==> src/rtl/pifo_sorted_reg.sv <==
// Push-in first-out queue held as a sorted register array.
// Slot 0 is always the head, so the output side is a plain register read.
// A push lands at the first slot whose rank is strictly worse than the new
// rank, which keeps equal ranks in arrival order.
module pifo_sorted_reg #(
  parameter int DEPTH      = 8,
  parameter int RANK_WIDTH = 16,
  parameter int META_WIDTH = 32,
  parameter int ORDER      = 0
) (
  input  logic                         clk,
  input  logic                         rst,
  input  logic                         flush,
  input  logic                         in_valid,
  output logic                         in_ready,
  input  logic [RANK_WIDTH-1:0]        in_rank,
  input  logic [META_WIDTH-1:0]        in_meta,
  output logic                         out_valid,
  input  logic                         out_ready,
  output logic [RANK_WIDTH-1:0]        out_rank,
  output logic [META_WIDTH-1:0]        out_meta,
  output logic [$clog2(DEPTH+1)-1:0]   count,
  output logic                         full,
  output logic                         empty,
  output logic                         overflow
);

  localparam int CW = $clog2(DEPTH+1);
  // Invalid slots carry the rank that loses every comparison.
  localparam logic [RANK_WIDTH-1:0] WORST_RANK =
    (ORDER == 0) ? {RANK_WIDTH{1'b1}} : {RANK_WIDTH{1'b0}};

  // True when a stored rank must sit behind a newly arriving rank.
  function automatic logic is_worse(input logic [RANK_WIDTH-1:0] slot_rank,
                                    input logic [RANK_WIDTH-1:0] new_rank);
    if (ORDER == 0) begin
      is_worse = (slot_rank > new_rank);
    end else begin
      is_worse = (slot_rank < new_rank);
    end
  endfunction

  // Stored state
  logic [RANK_WIDTH-1:0] rank_r [DEPTH];
  logic [META_WIDTH-1:0] meta_r [DEPTH];
  logic [DEPTH-1:0]      valid_r;
  logic [CW-1:0]         count_r;
  logic                  full_r;
  logic                  empty_r;
  logic                  overflow_r;

  // Handshake
  logic                  in_ready_s;
  logic                  push_s;
  logic                  pop_s;

  // Array after an optional pop (head removed, everything shifted up)
  logic [RANK_WIDTH-1:0] base_rank_s [DEPTH];
  logic [META_WIDTH-1:0] base_meta_s [DEPTH];
  logic [DEPTH-1:0]      base_valid_s;
  logic [CW-1:0]         base_count_s;

  // Same array shifted down one slot, used behind the insertion point
  logic [RANK_WIDTH-1:0] dn_rank_s [DEPTH];
  logic [META_WIDTH-1:0] dn_meta_s [DEPTH];
  logic [DEPTH-1:0]      dn_valid_s;

  logic [CW-1:0]         ins_pos_s;

  // Next state
  logic [RANK_WIDTH-1:0] nxt_rank_s [DEPTH];
  logic [META_WIDTH-1:0] nxt_meta_s [DEPTH];
  logic [DEPTH-1:0]      nxt_valid_s;
  logic [CW-1:0]         nxt_count_s;
  logic                  nxt_overflow_s;

  // A full queue still accepts a push when the head leaves in the same cycle.
  always_comb begin
    in_ready_s = !full_r || out_ready;
    pop_s      = valid_r[0] && out_ready;
    push_s     = in_valid && in_ready_s;
  end

  // Remove the head when popping; the freed tail slot becomes invalid.
  always_comb begin
    base_rank_s  = rank_r;
    base_meta_s  = meta_r;
    base_valid_s = valid_r;
    base_count_s = count_r;
    if (pop_s) begin
      for (int i = 0; i < DEPTH-1; i++) begin
        base_rank_s[i]  = rank_r[i+1];
        base_meta_s[i]  = meta_r[i+1];
        base_valid_s[i] = valid_r[i+1];
      end
      base_rank_s[DEPTH-1]  = WORST_RANK;
      base_meta_s[DEPTH-1]  = {META_WIDTH{1'b0}};
      base_valid_s[DEPTH-1] = 1'b0;
      base_count_s          = count_r - {{(CW-1){1'b0}}, 1'b1};
    end else begin
      base_count_s = count_r;
    end
  end

  // Down-shifted copy of the post-pop array; slot 0 is never used from it.
  always_comb begin
    dn_rank_s     = base_rank_s;
    dn_meta_s     = base_meta_s;
    dn_valid_s    = base_valid_s;
    for (int i = 1; i < DEPTH; i++) begin
      dn_rank_s[i]  = base_rank_s[i-1];
      dn_meta_s[i]  = base_meta_s[i-1];
      dn_valid_s[i] = base_valid_s[i-1];
    end
  end

  // Insertion point: first valid slot strictly worse than the new rank,
  // otherwise just behind the last valid entry.
  always_comb begin
    ins_pos_s = base_count_s;
    for (int i = DEPTH-1; i >= 0; i--) begin
      if (base_valid_s[i] && is_worse(base_rank_s[i], in_rank)) begin
        ins_pos_s = CW'(i);
      end else begin
        ins_pos_s = ins_pos_s;
      end
    end
  end

  // Build next array: flush wins, otherwise pop result plus optional insert.
  always_comb begin
    nxt_rank_s     = base_rank_s;
    nxt_meta_s     = base_meta_s;
    nxt_valid_s    = base_valid_s;
    nxt_count_s    = base_count_s;
    nxt_overflow_s = 1'b0;
    if (flush) begin
      for (int i = 0; i < DEPTH; i++) begin
        nxt_rank_s[i] = WORST_RANK;
        nxt_meta_s[i] = {META_WIDTH{1'b0}};
      end
      nxt_valid_s = {DEPTH{1'b0}};
      nxt_count_s = {CW{1'b0}};
    end else begin
      nxt_overflow_s = in_valid && !in_ready_s;
      if (push_s) begin
        for (int i = 0; i < DEPTH; i++) begin
          if (CW'(i) == ins_pos_s) begin
            nxt_rank_s[i]  = in_rank;
            nxt_meta_s[i]  = in_meta;
            nxt_valid_s[i] = 1'b1;
          end else if (CW'(i) > ins_pos_s) begin
            nxt_rank_s[i]  = dn_rank_s[i];
            nxt_meta_s[i]  = dn_meta_s[i];
            nxt_valid_s[i] = dn_valid_s[i];
          end else begin
            nxt_rank_s[i]  = base_rank_s[i];
            nxt_meta_s[i]  = base_meta_s[i];
            nxt_valid_s[i] = base_valid_s[i];
          end
        end
        nxt_count_s = base_count_s + {{(CW-1){1'b0}}, 1'b1};
      end else begin
        nxt_count_s = base_count_s;
      end
    end
  end

  // State registers; reset clears the queue and zeroes the head outputs.
  always_ff @(posedge clk or posedge rst) begin
    if (rst) begin
      for (int i = 0; i < DEPTH; i++) begin
        rank_r[i] <= WORST_RANK;
        meta_r[i] <= {META_WIDTH{1'b0}};
      end
      rank_r[0]  <= {RANK_WIDTH{1'b0}};
      valid_r    <= {DEPTH{1'b0}};
      count_r    <= {CW{1'b0}};
      full_r     <= 1'b0;
      empty_r    <= 1'b1;
      overflow_r <= 1'b0;
    end else begin
      rank_r     <= nxt_rank_s;
      meta_r     <= nxt_meta_s;
      valid_r    <= nxt_valid_s;
      count_r    <= nxt_count_s;
      full_r     <= (nxt_count_s == CW'(DEPTH));
      empty_r    <= (nxt_count_s == {CW{1'b0}});
      overflow_r <= nxt_overflow_s;
    end
  end

  assign in_ready  = in_ready_s;
  assign out_valid = valid_r[0];
  assign out_rank  = rank_r[0];
  assign out_meta  = meta_r[0];
  assign count     = count_r;
  assign full      = full_r;
  assign empty     = empty_r;
  assign overflow  = overflow_r;

endmodule
==> config.mk <==
export PLATFORM = ihp-sg13g2
export DESIGN_NAME = pifo_sorted_reg
export DESIGN_NICKNAME = d
export VERILOG_FILES = /design/src/rtl/pifo_sorted_reg.sv
export SDC_FILE = /design/constraint.sdc
export NUM_CORES = 2
export LEC_CHECK = 0
export CELL_PAD_IN_SITES_DETAIL_PLACEMENT = 0
export CELL_PAD_IN_SITES_GLOBAL_PLACEMENT = 1
export CORE_ASPECT_RATIO = 2
export CORE_MARGIN = 30
export CORE_UTILIZATION = 47
export CTS_BUF_LIST = sg13g2_buf_8
export DETAILED_ROUTE_END_ITERATION = 7
export DONT_BUFFER_PORTS = 1
export HOLD_SLACK_MARGIN = 0.15
export PLACE_DENSITY_LB_ADDON = 0.12
export SYNTH_ARGS = -nofsm -noshare
export SYNTH_HDL_FRONTEND = slang
export SYNTH_SLANG_ARGS = --single-unit
==> constraint.sdc <==
create_clock -name clk -period 7.2 [get_ports clk]
set_input_delay 0.72 -clock clk [delete_from_list [all_inputs] [get_ports clk]]
set_output_delay 0.72 -clock clk [all_outputs]
set_load 0.03 [all_outputs]
==> flow_results.org <==
** STA
- Final Worst Setup Slack :: 2.38 ns
- Max Slew Vio Count :: 0
- RSZ-0062 raised after global routing :: no
- Max-fanout violation count :: 0
- Peak clock frequency supported by timing :: 207 MHz
- The final-report hold violation count was 0.
- Slew @ Worst Pin :: ~0.67 ns
- Clk_skew :: 0.0166 ns
- Fraction of the cycle the final worst path needs :: 67.0%
- Subtracting the final worst setup slack from the clock period gives roughly 4.8 ns.
- Hold timing on the final database bottoms out at a slack of 0.374 ns.
- Setup violations remaining at the end of the flow were counted as 0.
- Post-route setup TNS :: 0 ns
- The worst pin sits at a relative slew slack of between 70% and 80%.

** Route
- The detailed router finished its first iteration with roughly 3300 violations.
- Via count :: 30700
- After detailed routing, the average wire length per cell comes to 43.6 µm.
- Wires add up to 166 mm.
- The detail route stage leaves a number of antenna-violating nets equal to 0.
- Post-detailed-route DRC marker count :: 0
- Before antenna repair, the detailed router went through 5 iterations.
- Via density per instance :: 8.08

** Setup path
- The startpoint identified for the worst register-to-register timing path is valid_r[0]$_DFF_PP0_.
- The largest individual stage delay along the critical path comes from the cell a221oi_1.
- Max Fanout on Critical Path :: 8
- The critical path runs through a total of 21 cells.
- Measured in cells, the most critical reg-to-reg path has a length of 21.
- FF-to-FF setup slack :: 2.38 ns
- STA classifies the critical path startpoint as a flip-flop.
- The critical path in this run is classified as flip-flop to flip-flop.
- Critical path's top delay family :: buffers and inverters
- Crit path buf inv count :: 9
- Cell seen most often among critical-path stages :: buf_1
- Data arrival time of the worst path :: 5.03 ns
- STA classifies the critical path endpoint as a flip-flop.
- Beginning of the critical path :: valid_r[0]$_DFF_PP0_
- Sequence of cells on the critical path :: buf_1, and2_2, buf_1, buf_1, buf_1, buf_1, mux2_1, nand2b_1, nand4_1, nand3b_1, nand4_1, a221oi_1, and4_1, a22oi_1, buf_2, nor2b_1, buf_1, buf_1, buf_1, a221oi_1, a21oi_1
- In this run the critical register-to-register path is captured at meta_r[211]$_DFF_PP0_.
- On the worst path, the slowest cell contributes a delay of 0.49 ns.
- The most critical setup path has its endpoint at meta_r[211]$_DFF_PP0_.
- Required time worst endpoint :: 7.40 ns

** Yosys
- In the synthesized netlist the dominant register cell turns out to be dfrbpq_1.
- Sequential-to-total area share from yosys stat :: between 30% and 40%
- In the post-synthesis netlist, the cell with the most instances is dfrbpq_1.
- Syn avg cell area :: between 10 and 15 µm²
- Synth area leader :: dfrbpq_1
- Area fraction of the dominant cell type after synthesis :: 35.6%
- The number of nets handed over by synthesis was 3863.
- Ranked by total cell area, the synthesized netlist is headed by dfrbpq_1 36%, mux2_1 9.6%, a21oi_1 6.5%.
- The commonest cells after synthesis are 399 x dfrbpq_1, 395 x a21oi_1, 362 x o21ai_1.
- Number of library cell types mapped by synthesis :: 39
- #FFs+latches synth :: approximately 400
- Synthesized cell area :: approximately 0.055 mm²
- For this run, the number of Yosys warnings is 1.
- Synthesized instance count :: 3810

** Finish
- Share of layout cells above drive strength 1 :: 2.59%
- # nets final :: 3839
- Once layout is complete, the utilization of the core stands at around 47%.
- The area growth from synthesis to layout is -0.886%.
- Number of fill cells in the layout :: 7083

** Clock tree
- In this run the post-CTS setup repair buffer count came out at 0.
- Number of gates given a new drive strength after cts :: 0
- TritonCTS built the clock tree.
- CTS sink cnt :: between 300 and 400
- Total clock buffers created by CTS :: 59
- Number of hold-repair buffers added at the cts stage :: 0
- Total number of H-tree levels :: 3
- Clock-pin slew was measured on the worst setup and hold paths at around 0.04 ns.
- Root buf cell :: buf_8
- Clk Latency, worst-skew pair :: 0.35 ns
- Counting along the longest clock path gives a buffer depth of 3.

** Floorplan
- The total area inside the core boundary comes to 0.116 mm².
- Num ports :: 110
- Tap insertion was completed with 0 tapcells.
- Initial Utilization :: 47.4%
- Die Footprint :: 0.164 mm²
- Die H :: 543 µm
- Die Wd :: 302 µm
- The initialized floorplan defines roughly 130 standard-cell rows.

** Pwr
- In this run the static leakage power is approximately 4.0 µW.
- In this run the power density over the cells is 219 mW/mm².
- Worst IR Drop VDD :: 4.11 mV

** Place
- Post-place setup slack :: between 1.5 and 2 ns
- The congestion estimate from routability-driven global placement came to around 0.50.
- Post-detailed-placement half-perimeter wirelength :: ~130 mm
- Port-buffer cells :: 0

** Flow run
- Max-cap violations in this run came to 0.

** Global routing
- The via count of the first global-routing pass came to around 28000.
- Global-route wire length before repair :: 237 mm
- Antenna violations before repair :: 1
- Largest net degree at the start of global routing :: 267
- Residual overflow from global routing :: 0
- In the global route stage, overall resource usage came out at 12.9%.

** Min path
- The path class of the tightest hold or removal check is flip-flop to flip-flop.

** Run status
- Result of the run :: finished, final reports clean
through the flow:
step | area [µm²] | total power (µW) | instances
after global placement | 52800 | 10500 | 3725
after floorplan | 54900 | 9330 | 3810
after CTS | 54300 | 11800 | 3791
after global routing | 54400 | 12600 | 3797
after detailed placement | 52800 | 10500 | 3725
final | 54400 | 11900 | 3797
layout make-up:
cell class                 count  area (µm²)  area share (%)
clock buffer                  65        1530            2.82
timing repair buffer         441        3210            5.90
clock inverter                 1        5.44          0.0100
sequential                   399       19500            36.0
antenna                        6        32.7          0.0601
inverter                      65         356           0.654
multi-input combinational   2820       29700            54.6
power by group:
| part | switching, µW | internal, µW |
|---|---|---|
| sequential | 586 | 4160 |
| clock | 633 | 665 |
| combinational | 3550 | 2290 |
| total | 4770 | 7110 |
cell usage in the layout (no fill, tap or decap), types with 13 or more instances in the layout:
cell	n
buf_1	438
dfrbpq_1	399
a21oi_1	395
o21ai_1	362
nand2_1	317
mux2_1	291
nor2_1	254
and2_1	202
a221oi_1	191
nor3_1	131
a22oi_1	104
a21o_1	87
nor2b_1	82
nand3_1	70
inv_1	65
buf_8	65
nand2b_1	60
xnor2_1	52
and3_1	48
or2_1	42
nand4_1	33
nand3b_1	21
nor4_1	17
or3_1	14
a21oi_2	13
layer usage:
metal	vias to the layer above	GRT usage [%]	routed length (µm)
Metal1	13700	-	-
Metal2	15000	37.5	92500
Metal3	1938	14.3	53500
Metal4	22	2.14	19400
Metal5	-	0	105
flip-flops by register name (all words and copies together), names as in the netlist:
name	flops
empty	1
overflow	1
count	4
out_rank	16
rank_r	112
valid_r	8
full	1
meta_r	224
out_meta	32
how the worst min path moves through the flow:
stage | from | endpoint | slack, ns | depth (start not counted)
floorplan | valid_r[7]$_DFF_PP0_ | valid_r[7]$_DFF_PP0_ | 0.32 | 2
global placement | meta_r[126]$_DFF_PP0_ | meta_r[126]$_DFF_PP0_ | 0.36 | 2
detailed placement | meta_r[118]$_DFF_PP0_ | meta_r[118]$_DFF_PP0_ | 0.36 | 2
CTS | meta_r[118]$_DFF_PP0_ | meta_r[118]$_DFF_PP0_ | 0.37 | 2
global route | meta_r[118]$_DFF_PP0_ | meta_r[118]$_DFF_PP0_ | 0.39 | 2
finish | meta_r[118]$_DFF_PP0_ | meta_r[118]$_DFF_PP0_ | 0.37 | 2
logic make-up (layout without fill, tap and decap cells):
kind of cell | count (synthesis) | after routing | synth area share, %
XOR/XNOR | 57 | 57 | 1.51
AO/OA/AOI/OAI | 1153 | 1153 | 22.0
flip-flops | 399 | 399 | 35.6
other | 0 | 6 | 0
multiplexers | 293 | 293 | 9.70
buffers and inverters | 591 | 572 | 10.2
AND/OR/NAND/NOR | 1317 | 1317 | 20.9
worst min-delay path, delay by kind of cell (launching register included):
| kind | cells | cell delay, ns |
|---|---|---|
| compound gates | 2 | 0.15 |
| flops | 1 | 0.18 |
(Power assumes the default switching activity.)
